<file path="config.mk">
export PLATFORM = ihp-sg13g2
export DESIGN_NAME = arb_req_conditioner_flat
export DESIGN_NICKNAME = d
export VERILOG_FILES = /design/src/rtl/arb_pkg.sv /design/src/rtl/arb_req_conditioner_if.sv /design/src/rtl/arb_req_chan.sv /design/src/rtl/arb_req_conditioner.sv /design/src/flat_wrapper.sv
export SDC_FILE = /design/constraint.sdc
export NUM_CORES = 1
export LEC_CHECK = 0
export BUFFER_PORTS_ARGS = -buffer_cell sg13g2_buf_4
export CAP_MARGIN = 20
export CORE_ASPECT_RATIO = 0.9
export CORE_MARGIN = 25
export CORE_UTILIZATION = 50
export DETAILED_ROUTE_END_ITERATION = 12
export PLACE_DENSITY = 0.87
export SYNTH_ARGS = -nofsm -noshare
export SYNTH_HDL_FRONTEND = slang
export SYNTH_SLANG_ARGS = --single-unit
</file>
<file path="constraint.sdc">
create_clock -name clk -period 1.5 [get_ports clk]
set_clock_uncertainty 0.05 [all_clocks]
set_input_delay 0.15 -clock clk [delete_from_list [all_inputs] [get_ports clk]]
set_output_delay 0.15 -clock clk [all_outputs]
set_load 0.005 [all_outputs]
</file>
<file path="src/rtl/arb_pkg.sv">
// Shared definitions for the arbiter request conditioner.
//   - master indices M1/M2/M3 (bit positions in the want/req/done vectors)
//   - arbiter grant codes carried on accmodule
//   - channel FSM state encoding
package arb_pkg;

  localparam int unsigned M1 = 0;
  localparam int unsigned M2 = 1;
  localparam int unsigned M3 = 2;

  typedef logic [1:0] acc_t;

  localparam acc_t ACC_NONE = 2'b00;
  localparam acc_t state_M1 = 2'b01;
  localparam acc_t state_M2 = 2'b10;
  localparam acc_t state_M3 = 2'b11;

  typedef enum logic [1:0] {
    IDLE = 2'd0,
    WAIT = 2'd1,
    OWN  = 2'd2,
    REL  = 2'd3
  } chan_state_e;

  // Master index -> grant code (M1 -> 01, M2 -> 10, M3 -> 11).
  function automatic acc_t grant_code(input int unsigned idx);
    return acc_t'(idx + 1);
  endfunction

endpackage

</file>
<file path="src/rtl/arb_req_conditioner_if.sv">
// Handshake bundle between the masters' intent signals, the arbiter grant
// and the conditioned req/done pulses.
//   master modport: drives want/finish/accmodule, observes conditioner outputs
//   slave  modport: the conditioner itself
// preempt_cnt packs three CNT_W-bit counters, M1 in the LSB field.
interface arb_req_conditioner_if
  import arb_pkg::*;
#(
  parameter int unsigned CNT_W = 8
);
  logic [2:0]         want;
  logic [2:0]         finish;
  acc_t               accmodule;
  logic [2:0]         req;
  logic [2:0]         done;
  logic [2:0]         pending;
  logic [2:0]         owning;
  logic [3*CNT_W-1:0] preempt_cnt;
  logic [2:0]         timeout_err;

  modport master (
    output want, finish, accmodule,
    input  req, done, pending, owning, preempt_cnt, timeout_err
  );

  modport slave (
    input  want, finish, accmodule,
    output req, done, pending, owning, preempt_cnt, timeout_err
  );
endinterface

</file>
<file path="src/rtl/arb_req_chan.sv">
// Single-master request channel: turns a level want/finish intent into
// one-cycle req/done pulses for the arbiter and tracks grant ownership.
// Ports:
//   clk, reset      rising-edge clock, synchronous active-high reset
//   want_i          master needs the resource (level)
//   finish_i        work complete, only looked at while owning
//   acc_i           arbiter grant code
//   req_o, done_o   request / release pulses
//   pending_o       channel in WAIT
//   owning_o        channel in OWN
//   preempt_cnt_o   saturating count of grants lost before finish
//   timeout_err_o   sticky WAIT timeout flag (ARB_REQ_TIMEOUT_EN only, else 0)
// Optional feature macro: ARB_REQ_TIMEOUT_EN
module arb_req_chan
  import arb_pkg::*;
#(
  parameter acc_t        CODE      = state_M1,
  parameter int unsigned REREQ_GAP = 4,
  parameter int unsigned CNT_W     = 8,
  parameter int unsigned TIMEOUT   = 64
) (
  input  logic             clk,
  input  logic             reset,
  input  logic             want_i,
  input  logic             finish_i,
  input  acc_t             acc_i,
  output logic             req_o,
  output logic             done_o,
  output logic             pending_o,
  output logic             owning_o,
  output logic [CNT_W-1:0] preempt_cnt_o,
  output logic             timeout_err_o
);

  localparam int unsigned WMAX = (REREQ_GAP > TIMEOUT) ? REREQ_GAP : TIMEOUT;
  localparam int unsigned WCW  = $clog2(WMAX + 1);

  localparam logic [WCW-1:0]   GAP    = WCW'(REREQ_GAP);
  localparam logic [WCW-1:0]   GAP_M1 = WCW'(REREQ_GAP - 1);
  localparam logic [WCW-1:0]   WSAT   = WCW'(WMAX);
  localparam logic [CNT_W-1:0] PSAT   = '1;

  chan_state_e      state_q;
  logic [WCW-1:0]   wcnt_q;
  logic [WCW-1:0]   wcnt_inc;
  logic             req_q;
  logic             done_q;
  logic             pend_q;
  logic             own_q;
  logic [CNT_W-1:0] pcnt_q;

  assign wcnt_inc = (wcnt_q == WSAT) ? wcnt_q : wcnt_q + WCW'(1);

  always_ff @(posedge clk) begin
    if (reset) begin
      state_q <= IDLE;
      wcnt_q  <= '0;
      req_q   <= 1'b0;
      done_q  <= 1'b0;
      pend_q  <= 1'b0;
      own_q   <= 1'b0;
      pcnt_q  <= '0;
    end else begin
      req_q  <= 1'b0;
      done_q <= 1'b0;
      unique case (state_q)
        IDLE: begin
          if (want_i) begin
            req_q   <= 1'b1;
            pend_q  <= 1'b1;
            wcnt_q  <= '0;
            state_q <= WAIT;
          end
        end
        WAIT: begin
          // Grant beats a want drop: release then happens through OWN.
          if (acc_i == CODE) begin
            pend_q  <= 1'b0;
            own_q   <= 1'b1;
            wcnt_q  <= '0;
            state_q <= OWN;
          end else if (!want_i) begin
            pend_q  <= 1'b0;
            wcnt_q  <= '0;
            state_q <= IDLE;
          end else if (wcnt_inc >= GAP) begin
            req_q  <= 1'b1;
            wcnt_q <= '0;
          end else begin
            wcnt_q <= wcnt_inc;
          end
        end
        OWN: begin
          // Completion beats grant loss: no preemption is counted.
          if (finish_i || !want_i) begin
            done_q  <= 1'b1;
            own_q   <= 1'b0;
            state_q <= REL;
          end else if (acc_i != CODE) begin
            if (pcnt_q != PSAT) pcnt_q <= pcnt_q + CNT_W'(1);
            own_q   <= 1'b0;
            pend_q  <= 1'b1;
            // Preset so the re-request fires on the cycle after WAIT entry.
            wcnt_q  <= GAP_M1;
            state_q <= WAIT;
          end
        end
        REL: begin
          state_q <= IDLE;
        end
        default: begin
          state_q <= IDLE;
        end
      endcase
    end
  end

  assign req_o         = req_q;
  assign done_o        = done_q;
  assign pending_o     = pend_q;
  assign owning_o      = own_q;
  assign preempt_cnt_o = pcnt_q;

`ifdef ARB_REQ_TIMEOUT_EN
  localparam logic [WCW-1:0] TO    = WCW'(TIMEOUT);
  localparam logic [WCW-1:0] TO_M1 = WCW'(TIMEOUT - 1);

  logic [WCW-1:0] tcnt_q;
  logic           terr_q;

  // Counts consecutive WAIT cycles; re-request pulses do not reset it.
  always_ff @(posedge clk) begin
    if (reset) begin
      tcnt_q <= '0;
      terr_q <= 1'b0;
    end else if (state_q == WAIT) begin
      if (tcnt_q != TO) tcnt_q <= tcnt_q + WCW'(1);
      if (tcnt_q == TO_M1) terr_q <= 1'b1;
    end else begin
      tcnt_q <= '0;
    end
  end

  assign timeout_err_o = terr_q;
`else
  assign timeout_err_o = 1'b0;
`endif

endmodule

</file>
<file path="src/rtl/arb_req_conditioner.sv">
// Request conditioner in front of the 3-master arbiter. Three independent
// arb_req_chan instances, one per master; this level only packs outputs.
// Ports:
//   clk, reset  rising-edge clock, synchronous active-high reset
//   bus         arb_req_conditioner_if.slave: want, finish, accmodule in;
//               req, done, pending, owning, preempt_cnt, timeout_err out
// Optional feature macro: ARB_REQ_TIMEOUT_EN (per-channel WAIT timeout flag)
module arb_req_conditioner
  import arb_pkg::*;
#(
  parameter int unsigned REREQ_GAP = 4,
  parameter int unsigned CNT_W     = 8,
  parameter int unsigned TIMEOUT   = 64
) (
  input  logic                  clk,
  input  logic                  reset,
  arb_req_conditioner_if.slave  bus
);

  logic             req_w  [3];
  logic             done_w [3];
  logic             pend_w [3];
  logic             own_w  [3];
  logic             terr_w [3];
  logic [CNT_W-1:0] pcnt_w [3];

  for (genvar g = 0; g < 3; g++) begin : g_chan
    arb_req_chan #(
      .CODE      (grant_code(g)),
      .REREQ_GAP (REREQ_GAP),
      .CNT_W     (CNT_W),
      .TIMEOUT   (TIMEOUT)
    ) u_chan (
      .clk           (clk),
      .reset         (reset),
      .want_i        (bus.want[g]),
      .finish_i      (bus.finish[g]),
      .acc_i         (bus.accmodule),
      .req_o         (req_w[g]),
      .done_o        (done_w[g]),
      .pending_o     (pend_w[g]),
      .owning_o      (own_w[g]),
      .preempt_cnt_o (pcnt_w[g]),
      .timeout_err_o (terr_w[g])
    );
  end

  assign bus.req         = {req_w[2],  req_w[1],  req_w[0]};
  assign bus.done        = {done_w[2], done_w[1], done_w[0]};
  assign bus.pending     = {pend_w[2], pend_w[1], pend_w[0]};
  assign bus.owning      = {own_w[2],  own_w[1],  own_w[0]};
  assign bus.timeout_err = {terr_w[2], terr_w[1], terr_w[0]};
  assign bus.preempt_cnt = {pcnt_w[2], pcnt_w[1], pcnt_w[0]};

endmodule

</file>
<file path="src/flat_wrapper.sv">
// flat-port wrapper written by rule: the top's interface ports become plain ports
module arb_req_conditioner_flat import arb_pkg::*;
#(
  parameter int unsigned REREQ_GAP = 4,
  parameter int unsigned CNT_W     = 8,
  parameter int unsigned TIMEOUT   = 64
)
  (clk, reset, bus_want, bus_finish, bus_accmodule, bus_req, bus_done, bus_pending, bus_owning, bus_preempt_cnt, bus_timeout_err);
  arb_req_conditioner_if #(.CNT_W(CNT_W)) bus_i ();
  input  logic clk;
  input  logic reset;
  input wire logic [$bits(bus_i.want)-1:0] bus_want;
  input wire logic [$bits(bus_i.finish)-1:0] bus_finish;
  input wire logic [$bits(bus_i.accmodule)-1:0] bus_accmodule;
  output wire logic [$bits(bus_i.req)-1:0] bus_req;
  output wire logic [$bits(bus_i.done)-1:0] bus_done;
  output wire logic [$bits(bus_i.pending)-1:0] bus_pending;
  output wire logic [$bits(bus_i.owning)-1:0] bus_owning;
  output wire logic [$bits(bus_i.preempt_cnt)-1:0] bus_preempt_cnt;
  output wire logic [$bits(bus_i.timeout_err)-1:0] bus_timeout_err;
  assign bus_i.want = bus_want;
  assign bus_i.finish = bus_finish;
  assign bus_i.accmodule = bus_accmodule;
  assign bus_req = bus_i.req;
  assign bus_done = bus_i.done;
  assign bus_pending = bus_i.pending;
  assign bus_owning = bus_i.owning;
  assign bus_preempt_cnt = bus_i.preempt_cnt;
  assign bus_timeout_err = bus_i.timeout_err;
  arb_req_conditioner #(.REREQ_GAP(REREQ_GAP), .CNT_W(CNT_W), .TIMEOUT(TIMEOUT)) u_core (.clk(clk), .reset(reset), .bus(bus_i));
endmodule
</file>
<file path="ihp-sg13g2_excerpts/config.mk">
# From ihp-sg13g2/config.mk (excerpt)
# The design's config.mk overrides what is set with ?=.
export DONT_USE_CELLS += \
sg13g2_lgcp_1 \
sg13g2_sighold \
sg13g2_slgcp_1 \
sg13g2_dfrbp_2
export CORE_MARGIN ?= 17.5
export PLACE_DENSITY ?= 0.65
export MIN_ROUTING_LAYER    ?= Metal2
export MAX_ROUTING_LAYER    ?= Metal5
</file>
<file path="ihp-sg13g2_excerpts/tech.lef">
# From ihp-sg13g2/lef/sg13g2_tech.lef (excerpt)
LAYER Metal2
  TYPE ROUTING ;
  DIRECTION VERTICAL ;
  PITCH 0.48 ;
  WIDTH 0.20 ;
END Metal2
LAYER Metal3
  TYPE ROUTING ;
  DIRECTION HORIZONTAL ;
  PITCH 0.42 ;
  WIDTH 0.20 ;
END Metal3
LAYER Metal4
  TYPE ROUTING ;
  DIRECTION VERTICAL ;
  PITCH 0.48 ;
  WIDTH 0.20 ;
END Metal4
LAYER Metal5
  TYPE ROUTING ;
  DIRECTION HORIZONTAL ;
  PITCH 0.42 ;
  WIDTH 0.20 ;
END Metal5
# From ihp-sg13g2/lef/sg13g2_stdcell.lef (excerpt)
SITE CoreSite
  CLASS CORE ;
  SIZE 0.48 BY 3.78 ;
END CoreSite
</file>
<file path="ihp-sg13g2_excerpts/setRC.tcl">
# From ihp-sg13g2/setRC.tcl (excerpt)
# kohm/um and pF/um, for estimates until the routed wires are extracted.
set_layer_rc -layer Metal2 -resistance 2.53519E-03 -capacitance 1.69121E-04
set_layer_rc -layer Metal3 -resistance 1.54329E-03 -capacitance 1.82832E-04
set_layer_rc -layer Metal4 -resistance 6.31424E-04 -capacitance 1.66454E-04
set_layer_rc -layer Metal5 -resistance 6.84051E-04 -capacitance 8.57431E-05
set_wire_rc -signal -resistance 2.07259E-03 -capacitance 1.73072E-04
set_wire_rc -clock -resistance 2.48603E-03 -capacitance 1.44812E-04
</file>
<file path="ihp-sg13g2_excerpts/cells.lib">
/* An excerpt, not the whole library; the values are those that the flow read. It holds, for a
   selection of cell families, the type with the most instances after synthesis of the first run.
   Some cells of the worst setup path after layout of the first run are included. Delay tables are
   given for some arcs of that path. The other tables are samples, cut to their first index points.
   Everything else is left out. */
/* ihp-sg13g2/lib/sg13g2_stdcell_typ_1p20V_25C.lib */
library (sg13g2_stdcell_typ_1p20V_25C) {
  delay_model : table_lookup;
  capacitive_load_unit (1,pf);
  leakage_power_unit : "1pW";
  time_unit : "1ns";
  voltage_unit : "1V";
  nom_temperature : 25;
  nom_voltage : 1.2;
  operating_conditions (sg13g2_stdcell_typ_1p20V_25C) {
    process : 1;
    temperature : 25;
    voltage : 1.2;
  }
  lu_table_template (TIMING_DELAY_7x7ds1) {
    variable_1 : input_net_transition;
    variable_2 : total_output_net_capacitance;
  }
  power_lut_template (passive_POWER_7x1ds1) {
    variable_1 : input_transition_time;
  }
  cell (sg13g2_buf_1) {
    area : 7.2576;
    cell_leakage_power : 110.317;
    pin (X) {
      direction : "output";
      function : "A";
    }
    pin (A) {
      direction : "input";
      capacitance : 0.00226339;
    }
  }
  cell (sg13g2_dfrbpq_1) {
    area : 48.9888;
    cell_leakage_power : 510.516;
    pin (Q) {
      direction : "output";
      function : "IQ";
      timing () {
        related_pin : "CLK";
        timing_sense : non_unate;
        timing_type : rising_edge;
        cell_rise (TIMING_DELAY_7x7ds1) {
          index_1 ("0.0186, 0.0966, 0.174, 0.3294, 0.6408, 1.263, 2.5074");
          index_2 ("0.001, 0.0234, 0.039, 0.0648, 0.108, 0.18, 0.3");
          values ( \
            "0.156312, 0.221556, 0.264872, 0.336742, 0.456284, 0.655461, 0.98727", \
            "0.193883, 0.259702, 0.303134, 0.374646, 0.494267, 0.693571, 1.02603", \
            "0.219552, 0.28525, 0.328671, 0.400172, 0.519756, 0.718981, 1.05283", \
            "0.258003, 0.323679, 0.367198, 0.438686, 0.558207, 0.75734, 1.0894", \
            "0.313349, 0.378983, 0.422406, 0.494019, 0.613563, 0.812697, 1.14462", \
            "0.389671, 0.455303, 0.498808, 0.570266, 0.689911, 0.889149, 1.22102", \
            "0.492522, 0.55849, 0.601935, 0.673454, 0.793027, 0.992345, 1.32417" \
          );
        }
      }
    }
    pin (CLK) {
      direction : "input";
      capacitance : 0.00276968;
      internal_power () {
        rise_power (passive_POWER_7x1ds1) {
          index_1 ("0.0186, 0.0966, 0.174");
          values ( \
            "0.0110468, 0.0106605, 0.0106869" \
          );
        }
      }
    }
    pin (D) {
      direction : "input";
      capacitance : 0.00141962;
    }
    pin (RESET_B) {
      direction : "input";
      capacitance : 0.00508666;
    }
    ff (IQ,IQN) {
      clear : "RESET_B'";
      clocked_on : "CLK";
      next_state : "D";
    }
  }
  cell (sg13g2_nor2_1) {
    area : 7.2576;
    cell_leakage_power : 82.9235;
    pin (Y) {
      direction : "output";
      function : "!(A+B)";
    }
    pin (A) {
      direction : "input";
      capacitance : 0.00304068;
    }
    pin (B) {
      direction : "input";
      capacitance : 0.00291906;
    }
  }
  cell (sg13g2_nor3_2) {
    area : 16.3296;
    pin (Y) {
      direction : "output";
      function : "!(A+B+C)";
      timing () {
        related_pin : "B";
        timing_sense : negative_unate;
        timing_type : combinational;
        cell_rise (TIMING_DELAY_7x7ds1) {
          index_1 ("0.0186, 0.0966, 0.174, 0.3294, 0.6408, 1.263, 2.5074");
          index_2 ("0.001, 0.0468, 0.078, 0.1296, 0.216, 0.36, 0.6");
          values ( \
            "0.0646975, 0.269395, 0.406645, 0.633352, 1.01275, 1.64505, 2.69874", \
            "0.0892436, 0.298488, 0.43628, 0.663492, 1.04352, 1.67575, 2.72967", \
            "0.103805, 0.324675, 0.46273, 0.689967, 1.07028, 1.70316, 2.75697", \
            "0.121817, 0.374676, 0.516109, 0.744561, 1.12484, 1.75806, 2.81241", \
            "0.144463, 0.459076, 0.61494, 0.853322, 1.23753, 1.87139, 2.92623", \
            "0.178861, 0.584793, 0.771326, 1.04058, 1.44919, 2.09473, 3.1501", \
            "0.233236, 0.762208, 1.00207, 1.33103, 1.8054, 2.50736, 3.5984" \
          );
        }
      }
    }
    pin (A) {
      direction : "input";
      capacitance : 0.00575969;
    }
    pin (B) {
      direction : "input";
      capacitance : 0.0057518;
    }
    pin (C) {
      direction : "input";
      capacitance : 0.00557185;
    }
  }
}
</file>
## Cells and area after synthesis of the first run, for the excerpt's cell types

Cells by type:

| cell | number | area of all instances (um^2) |
|---|---|---|
| dfrbpq_1 | 48 | 2351.5 |
| nor2_1 | 30 | 217.7 |
| buf_1 | 23 | 166.9 |
| nor3_2 | 3 | 49.0 |
| other types (28) | 192 | 1905.0 |
| total | 296 | 4690.1 |

## Worst setup path after layout of the first run, arc by arc

Loads are pin plus wire capacitance. Wire resistance can move a delay away from a plain table lookup.

- Path type: register to register
- Clock arrival at the launching flip-flop: 0.2303 ns

Arc by arc:

| cell | arc | transitions | input wire delay (ns) | input slew (ns) | fanout | load capacitance (pF) | arc delay (ns) | arrival at the output (ns) |
|---|---|---|---|---|---|---|---|---|
| dfrbpq_1 | CLK to Q | rise to rise | 0.0000 | 0.0475 | 8 | 0.0358 | 0.2700 | 0.5003 |
| nor2b_2 | B_N to Y | rise to rise | 0.0001 | 0.1504 | 2 | 0.0075 | 0.1536 | 0.6540 |
| nand3_1 | A to Y | rise to fall | 0.0000 | 0.0597 | 7 | 0.0366 | 0.2780 | 0.9320 |
| nor3_2 | B to Y | fall to rise | 0.0007 | 0.3140 | 5 | 0.0213 | 0.2307 | 1.1634 |
| a21o_1 | A2 to X | rise to rise | 0.0003 | 0.1905 | 1 | 0.0034 | 0.1539 | 1.3176 |
| and3_1 | B to X | rise to rise | 0.0000 | 0.0326 | 1 | 0.0024 | 0.1094 | 1.4271 |

- Arrival: 1.4271 ns
- Required time: 1.5625 ns
- Setup slack: 0.1354 ns

==> impl_metrics.csv, run 1 <==
group,metric,value,unit
floorplanning,die_area,21600,sq um
min_path,hold_path.class,"input pin to register",
global_route,antenna_found_initial,0,
drt,wl_metal4,277,um
timing,setup_violations,0,
setup_path,end_kind,"register",
synthesis,syn_area_per_cell,15.8,sq um
floorplanning,die_h,142,um
pwr,power_frac_clock,0.201,
clock_tree,cts_setup_buffers,0,
setup_path,crit_path_start,"u_core.g_chan[1].u_chan.state_q[1]",
pwr,p_comb_frac,0.064,
clock_tree,h-tree-depth,3,
global_route,grt_max_degree,9,
pwr,sequentialPowerShare,0.735,
synthesis,ys.flop_type,"dfrbpq_1",
place,dp_hpwl,6.69,mm
final_layout,area_growth_syn_to_layout,20.6,%
place,placed_area,5520,sq um
global_route,grt-ovfl-total,0,
timing,tns,0,ns
timing,report.final.slew_viol_count,0,
clock_tree,cts_sinks,48,
outcome,status,"finished, final reports clean",
synthesis,synth_top_cell_by_area,"dfrbpq_1",
drt,drtIter0Drc,146,
setup_path,critPathArrivalTime,1.43,ns
synthesis,ys_types,32,
timing,fmax,733,MHz
timing,hold_viol_final,0,
clock_tree,holdBufCountCts,0,
pwr,power.density,428,nW/um^2
synthesis,ys_warn_count,1,
setup_path,cp.required,1.56,ns
final_layout,layout-drive-gt1-share,0.162,
timing,worst_slew_pin_slew,0.314,ns
setup_path,slowest_stage,"nand3_1",
floorplanning,well_tap_count,0,
drt,viasPerCell,5.59,
place,routabilityCongestion,0.483,
synthesis,synth_common_cells,"48 x dfrbpq_1, 30 x nor2_1, 23 x buf_1, 22 x a21oi_1",
min_path,hold_start,"reset",
setup_path,cp_slowest_stage_delay,0.28,ns
clock_tree,cts_tree,"done",
pwr,p_sw_frac,0.153,
setup_path,crit_chain,"nor2b_2, nand3_1, nor3_2, a21o_1, and3_1",
final_layout,fin_nets,394,
drt,wl_metal3,3.43,mm
clock_tree,numCtsBuffers,9,
global_route,grt_pass1_wl,13.9,mm
setup_path,critPathLaunchType,"register",
setup_path,path_buf_inv,0,
synthesis,synthCells,296,
clock_tree,cts-resized-gates,0,
synthesis,ys_top_cells_by_area,"dfrbpq_1 50%, nor2_1 4.6%, a21oi_1 4.3%",
setup_path,worstSetupPathType,"register to register",
final_layout,n_antenna_cell,0,
clock_tree,path_clk_slew,0.05,ns
timing,slew_headroom,0.875,
drt,drcViolationCount,0,
floorplanning,ioPinCount,49,
floorplanning,rows,23,
drt,wl_per_cell,22.0,um
place,pre_cts_slack,0.172,ns
synthesis,netlist_area,4690,sq um
clock_tree,clock_latency,0.23,ns
place,io_buffer_count,45,
pwr,p_leak,222,nW
drt,drt-metal2-wl,4.70,mm
synthesis,yosysMostFrequentCell,"dfrbpq_1",
drt,dr.pass1.iters,4,
clock_tree,cts_max_path_buffers,2,
setup_path,r2r-start,"u_core.g_chan[1].u_chan.state_q[1]",
floorplanning,core_area,8810,sq um
global_route,grt_use_total,0.0567,
drt,drt_wl_total,8.41,mm
timing,fanout_violations,0,
timing,setup_slack,0.135,ns
timing,rsz0062_at_grt,"no",
floorplanning,initial_core_util,0.533,
synthesis,synthDominantCellAreaShare,0.501,
drt,vias,2135,
synthesis,ys_seq_area_frac,0.501,
pwr,p_int,0.00205,W
pwr,switchingPower,0.000371,W
clock_tree,root_buffer,"buf_4",
floorplanning,die_w,152,um
pwr,vdd_drop_max,0.00341,V
timing,layout_min_cycle_time,1.36,ns
setup_path,path_max_fanout,8,
final_layout,stdcell_area,5660,sq um
synthesis,synth_seq_cells,48,
drt,ant_nets,0,
timing,period_share,0.910,
global_route,grt_pass1_vias,2255,
setup_path,crit_family,"simple AND/OR/NAND/NOR gates",
job,drv_cap,0,
## kinds of logic after synthesis
logic type,share of synthesized area
buffers and inverters,0.0708
other,0.00309
AND/OR/NAND/NOR,0.264
flip-flops,0.501
XOR/XNOR,0.0464
AO/OA/AOI/OAI,0.114
## worst register-to-register path, stage delays in order (launching register included)
cell	delay (ns)
dfrbpq_1	0.27
nor2b_2	0.15
nand3_1	0.28
nor3_2	0.23
a21o_1	0.15
and3_1	0.11
## area by class of cell
class / instances / area (sq um)
Clock buffer: 9 / 131
Fill cell: 473 / 3150
Inverter: 13 / 70.8
Multi-Input combinational cell: 204 / 1990
Sequential cell: 48 / 2350
Tie cell: 51 / 370
Timing Repair Buffer: 57 / 740
## flip-flops by register name, indices dropped and copies added, names as in the netlist
register                            count
u_core.g_chan.u_chan.preempt_cnt_o     24
u_core.g_chan.u_chan.wcnt_q             6
u_core.g_chan.u_chan.state_q            6
u_core.g_chan.u_chan.pending_o          3
u_core.g_chan.u_chan.owning_o           3
u_core.g_chan.u_chan.done_o             3
u_core.g_chan.u_chan.req_o              3
## through the flow
stage / total power [W] / utilization / instances / hold WS (ns)
4_1_cts: 0.00243 / 0.642 / 382 / 0.0115
3_5_place_dp: 0.00195 / 0.627 / 373 / 0.255
3_3_place_gp: 0.00195 / 0.627 / 373 / 0.248
6_report: 0.00242 / 0.642 / 382 / 0.0223
2_1_floorplan: 0.00190 / - / 345 / 0.201
5_1_grt: 0.00250 / 0.642 / 382 / 0.00106
## path summary, 6_finish.rpt
path / to / slack, ns / cells after the start
worst max-delay path: u_core.g_chan[1].u_chan.preempt_cnt_o[6] / 0.14 / 5
worst min-delay path: u_core.g_chan[1].u_chan.preempt_cnt_o[7] / 0.02 / 2
worst max register to register: u_core.g_chan[1].u_chan.preempt_cnt_o[6] / 0.14 / 5
worst min register to register: u_core.g_chan[0].u_chan.wcnt_q[1] / 0.27 / 2
## power groups by stage
stage / Sequential, W / Combinational [W] / Clock, W
floorplan: 0.00179 / 0.000109 / 0
global placement: 0.00180 / 0.000146 / 0
detailed placement: 0.00180 / 0.000151 / 0
CTS: 0.00178 / 0.000152 / 0.000506
global route: 0.00178 / 0.000174 / 0.000552
finish: 0.00178 / 0.000155 / 0.000487
## cells in the final DEF, fill, tap and decap left out, types with 10 or more instances in the layout
cell,n
xor2_1,10
tiehi,48
nand2_1,18
nand2b_1,15
nand3_1,15
nor2_1,30
and2_1,11
dfrbpq_1,48
nand4_1,10
buf_4,54
buf_1,12
a21oi_1,22
o21ai_1,18
inv_1,13
## metal layers
metal,up-vias,part of all wire,track usage
Metal2,939,0.56,0.155
Metal5,-,0,0
Metal1,1151,-,-
Metal3,45,0.41,0.0807
Metal4,0,0.033,0.00150
Note: power is estimated with default switching activity, not from simulation.
==> run 2, diff against run 1 <==
--- a/config.mk
+++ b/config.mk
@@ -8,10 +8,9 @@
 export BUFFER_PORTS_ARGS = -buffer_cell sg13g2_buf_4
 export CAP_MARGIN = 20
 export CORE_ASPECT_RATIO = 0.9
-export CORE_MARGIN = 25
-export CORE_UTILIZATION = 50
+export CORE_UTILIZATION = 45
 export DETAILED_ROUTE_END_ITERATION = 12
-export PLACE_DENSITY = 0.87
+export PLACE_DENSITY = 0.8
 export SYNTH_ARGS = -nofsm -noshare
 export SYNTH_HDL_FRONTEND = slang
 export SYNTH_SLANG_ARGS = --single-unit
==> impl_metrics.csv, run 2 (synthesis gave the netlist of run 1 again) <==
group,metric,value,unit
pwr,p_leak,307,nW
final_layout,final_common_cell,"buf_4",
global_route,grt_pass1_wl,12.6,mm
final_layout,final_cell_mix,"54 x buf_4, 48 x dfrbpq_1, 48 x tiehi, 30 x nor2_1, 22 x a21oi_1",
floorplanning,core_area,10100,sq um
setup_path,slowest_stage,"dfrbpq_1",
clock_tree,cts_tree,"done",
drt,drt_wl_total,7.76,mm
global_route,antenna_found_initial,0,
setup_path,cp.required,1.56,ns
global_route,grt_use_total,0.0581,
final_layout,fillers,556,
clock_tree,cts_max_path_buffers,2,
final_layout,n_antenna_cell,0,
global_route,grt-ovfl-total,0,
timing,setup_violations,0,
timing,layout_min_cycle_time,1.25,ns
setup_path,worstSetupPathType,"register to register",
timing,worst_slew_pin_slew,0.276,ns
timing,setup_slack,0.254,ns
drt,ant_nets,0,
job,drv_cap,0,
clock_tree,clock_latency,0.22,ns
floorplanning,well_tap_count,0,
min_path,hold_path_depth,2,
place,dp_hpwl,6.18,mm
setup_path,path_max_fanout,8,
min_path,hold_path.class,"input pin to register",
timing,hold_viol_final,0,
floorplanning,rows,25,
setup_path,crit_chain,"nor2b_2, nand3_1, buf_1, nor4_1, xnor2_1, nor2_1",
setup_path,crit_family,"simple AND/OR/NAND/NOR gates",
setup_path,critPathArrivalTime,1.30,ns
place,pre_cts_slack,0.238,ns
final_layout,largest_reg_flops,24,
timing,report.final.slew_viol_count,0,
floorplanning,initial_core_util,0.464,
outcome,status,"finished, final reports clean",
drt,vias,2141,
timing,rsz0062_at_grt,"no",
drt,wl_per_cell,20.3,um
pwr,vdd_drop_max,0.00323,V
setup_path,end_kind,"register",
setup_path,cp_num_cells,6,
timing,fanout_violations,0,
clock_tree,root_buffer,"buf_4",
final_layout,finalNonFillerCells,383,
pwr,finalPower,0.00241,W
final_layout,area_growth_syn_to_layout,20.8,%
global_route,grt_max_degree,9,
floorplanning,die_h,132,um
clock_tree,cts_sinks,48,
setup_path,cp_slowest_stage_delay,0.26,ns
clock_tree,holdBufCountCts,0,
timing,fmax,803,MHz
place,routabilityCongestion,0.490,
clock_tree,cts-resized-gates,0,
setup_path,rr_worst_depth,6,
drt,drcViolationCount,0,
place,io_buffer_count,45,
final_layout,fin_nets,395,
final_layout,layout-drive-gt1-share,0.167,
setup_path,path_buf_inv,1,
pwr,power.density,426,nW/um^2
clock_tree,numCtsBuffers,9,
timing,tns,0,ns
timing,slew_headroom,0.890,
global_route,grt_pass1_vias,2097,
clock_tree,h-tree-depth,3,
clock_tree,cts_setup_buffers,0,
floorplanning,die_area,18800,sq um
drt,viasPerCell,5.59,
clock_tree,path_clk_slew,0.05,ns
drt,drtIter0Drc,161,
setup_path,critPathLaunchType,"register",
drt,dr.pass1.iters,4,
place,dp_cells,374,
floorplanning,ioPinCount,49,
timing,period_share,0.831,
floorplanning,die_w,143,um
run 2: cell types whose count changed in the layout (fill, tap and decap cells not counted):
cell	previous run	this run
buf_2	0	2
buf_1	12	11
run 2: report_power, final:
group / total, W / switching, W / internal, W
clock network: 0.000480 / 0.000259 / 0.000221
logic: 0.000153 / 0.0000860 / 0.0000666
registers: 0.00178 / 0.0000160 / 0.00176
run 2: final timing paths:
kind | start | endpoint | slack (ns)
max reg2reg | u_core.g_chan[1].u_chan.state_q[1] | u_core.g_chan[1].u_chan.preempt_cnt_o[3] | 0.25
min | reset | u_core.g_chan[0].u_chan.preempt_cnt_o[4] | 0.03
max | u_core.g_chan[1].u_chan.state_q[1] | u_core.g_chan[1].u_chan.preempt_cnt_o[3] | 0.25
min reg2reg | u_core.g_chan[0].u_chan.wcnt_q[1] | u_core.g_chan[0].u_chan.wcnt_q[1] | 0.26
run 2: cell type report:
class,count,area [sq um],area share
clock buffer,9,131,0.0231
inverter,13,70.8,0.0125
multi-input combinational,204,1990,0.352
sequential,48,2350,0.415
tie,51,370,0.0653
timing repair buffer,58,751,0.133
run 2: worst reg2reg max path, delay by kind of cell (launching register included):
| kind | cells | stage delay [ns] |
|---|---|---|
| and+or+nand+nor | 4 | 0.53 |
| DFF | 1 | 0.26 |
| buffers and inverters | 1 | 0.16 |
| xor gates and xnor gates | 1 | 0.13 |
run 2: metrics by stage:
stage	cell area, sq um	hold WS (ns)	utilization
detailed placement	5540	0.247	0.547
finish	5670	0.0288	0.560
CTS	5670	0.0199	0.560
global route	5670	0.0120	0.560
floorplan	5050	0.201	-
global placement	5540	0.249	0.547
run 2: per-layer routing:
layer	vias to the layer above	share of wire	wire length, um	GRT usage
Metal1	1156	-	-	-
Metal2	943	0.56	4340	0.153
Metal4	0	0.024	189	0
Metal3	42	0.42	3240	0.0863
Metal5	-	0	0	0
==> run 3, diff against run 2 <==
--- a/config.mk
+++ b/config.mk
@@ -10,7 +10,7 @@
 export CORE_ASPECT_RATIO = 0.9
 export CORE_UTILIZATION = 45
 export DETAILED_ROUTE_END_ITERATION = 12
-export PLACE_DENSITY = 0.8
+export PLACE_DENSITY = 0.83
 export SYNTH_ARGS = -nofsm -noshare
 export SYNTH_HDL_FRONTEND = slang
 export SYNTH_SLANG_ARGS = --single-unit
==> constraint.sdc (replaced) <==
create_clock -name clk -period 1.1 [get_ports clk]
set_clock_uncertainty 0.05 [all_clocks]
set_input_delay 0.11 -clock clk [delete_from_list [all_inputs] [get_ports clk]]
set_output_delay 0.11 -clock clk [all_outputs]
set_load 0.005 [all_outputs]
==> impl_metrics.csv, run 3 (synthesis gave the netlist of run 1 again) <==
group,metric,value,unit
floorplanning,core_area,10100,sq um
timing,setup_violations,0,
setup_path,path_max_fanout,5,
final_layout,layout-drive-gt1-share,0.187,
timing,worst_slew_pin_slew,0.210,ns
final_layout,finalNonFillerCells,427,
timing,fmax,953,MHz
min_path,hold_end,"u_core.g_chan[1].u_chan.req_o",
final_layout,final_common_cell,"buf_4",
setup_path,crit_chain,"nor2b_2, nand3_1, buf_4, nor3_2, nand4_1, and3_1",
clock_tree,root_buffer,"buf_4",
drt,ant_nets,0,
timing,layout_min_cycle_time,1.05,ns
pwr,power.density,546,nW/um^2
global_route,grt-ovfl-total,0,
setup_path,cp_slowest_stage_delay,0.19,ns
setup_path,slowest_stage,"dfrbpq_2",
final_layout,stdcell_area,6070,sq um
global_route,antenna_found_initial,0,
global_route,grt_pass1_wl,13.6,mm
final_layout,n_antenna_cell,0,
pwr,vdd_drop_max,0.00562,V
timing,fanout_violations,0,
clock_tree,h-tree-depth,3,
setup_path,cp.required,1.17,ns
floorplanning,rows,25,
floorplanning,ioPinCount,49,
outcome,status,"finished, final reports clean",
drt,viasPerCell,5.39,
min_path,hold_start,"bus_want[1]",
clock_tree,numCtsBuffers,9,
min_path,hold_path_depth,3,
setup_path,r2r-start,"u_core.g_chan[1].u_chan.state_q[1]",
pwr,p_leak,278,nW
floorplanning,initial_core_util,0.464,
clock_tree,cts_max_path_buffers,2,
pwr,finalPower,0.00331,W
drt,drtIter0Drc,123,
drt,drcViolationCount,0,
global_route,grt_use_total,0.0638,
timing,hold_viol_final,0,
setup_path,critPathArrivalTime,1.11,ns
floorplanning,die_h,132,um
final_layout,area_growth_syn_to_layout,29.4,%
timing,setup_slack,0.0502,ns
place,placed_area,5750,sq um
setup_path,r2r-end,"u_core.g_chan[1].u_chan.preempt_cnt_o[6]",
setup_path,worstSetupPathType,"register to register",
setup_path,crit_family,"simple AND/OR/NAND/NOR gates",
final_layout,final_cell_mix,"57 x buf_4, 48 x buf_1, 48 x tiehi, 46 x dfrbpq_1, 29 x nor2_1",
drt,drt_wl_total,8.51,mm
setup_path,critPathLaunchType,"register",
clock_tree,clock_latency,0.23,ns
final_layout,fillers,572,
setup_path,end_kind,"register",
drt,dr.pass1.iters,4,
timing,period_share,0.954,
final_layout,largest_reg_flops,24,
timing,slew_headroom,0.916,
clock_tree,cts_tree,"done",
final_layout,fin_nets,439,
timing,rsz0062_at_grt,"yes",
clock_tree,cts_sinks,48,
place,routabilityCongestion,0.498,
timing,report.final.slew_viol_count,0,
drt,wl_per_cell,19.9,um
setup_path,rr_worst_depth,6,
drt,vias,2302,
global_route,grt_max_degree,9,
floorplanning,die_area,18800,sq um
floorplanning,die_w,143,um
job,drv_cap,0,
global_route,grt_pass1_vias,2295,
setup_path,path_buf_inv,1,
setup_path,r2r_setup_slack,0.05,ns
place,dp_hpwl,6.61,mm
floorplanning,well_tap_count,0,
place,io_buffer_count,45,
place,dp_cells,403,
clock_tree,path_clk_slew,0.04,ns
min_path,hold_path.class,"input pin to register",
place,pre_cts_slack,-0.00603,ns
[run 3: where the power goes]
part / switching (W) / total [W] / internal (W)
Sequential: 0.0000172 / 0.00242 / 0.00240
Clock: 0.000355 / 0.000656 / 0.000301
Combinational: 0.000129 / 0.000234 / 0.000105
Total: 0.000501 / 0.00331 / 0.00281
[run 3: worst register-to-register path, stage delays in order, from the launching register on]
cell	delay, ns
dfrbpq_2	0.19
nor2b_2	0.10
nand3_1	0.08
buf_4	0.10
nor3_2	0.15
nand4_1	0.15
and3_1	0.12
[run 3: area by class of cell]
cell class / count / area (sq um) / share of cell area
Inverter: 13 / 72.6 / 0.0120
Clock buffer: 9 / 131 / 0.0215
Multi-Input combinational cell: 204 / 2030 / 0.335
Timing Repair Buffer: 102 / 1110 / 0.182
Tie cell: 51 / 370 / 0.0610
Sequential cell: 48 / 2360 / 0.388
[run 3: repair_timing]
action,in CTS,in global routing
resized for setup,0,13
setup buffers,0,14
endpoints found under the setup margin,0,25
hold endpoints to repair,1,0
hold buffers,1,0
[run 3: through the flow]
stage,hold WS [ns],TNS [ns],utilization
floorplan,0.161,0,-
global placement,0.245,0,0.569
detailed placement,0.243,-0.00603,0.569
CTS,0.0153,0,0.583
global route,0.0148,-0.155,0.600
finish,0.0338,0,0.600
[run 3: how the worst max path moves through the flow]
stage / start / to / slack, ns / depth (start not counted)
finish: u_core.g_chan[1].u_chan.state_q[1] / u_core.g_chan[1].u_chan.preempt_cnt_o[6] / 0.05 / 6
global placement: bus_accmodule[1] / u_core.g_chan[0].u_chan.wcnt_q[0] / 0.05 / 7
global route: u_core.g_chan[1].u_chan.state_q[1] / u_core.g_chan[1].u_chan.preempt_cnt_o[5] / -0.04 / 7
floorplan: u_core.g_chan[1].u_chan.state_q[1] / u_core.g_chan[1].u_chan.preempt_cnt_o[6] / 0.03 / 6
CTS: u_core.g_chan[2].u_chan.state_q[0] / u_core.g_chan[2].u_chan.wcnt_q[0] / 0.009 / 5
detailed placement: bus_want[1] / u_core.g_chan[1].u_chan.preempt_cnt_o[6] / -0.006 / 7
[run 3: metal layers]
metal	wire [um]	up-vias	track usage
Metal5	9	-	0
Metal4	320	4	0
Metal3	3470	54	0.0938
Metal2	4710	1001	0.169
Metal1	-	1243	-
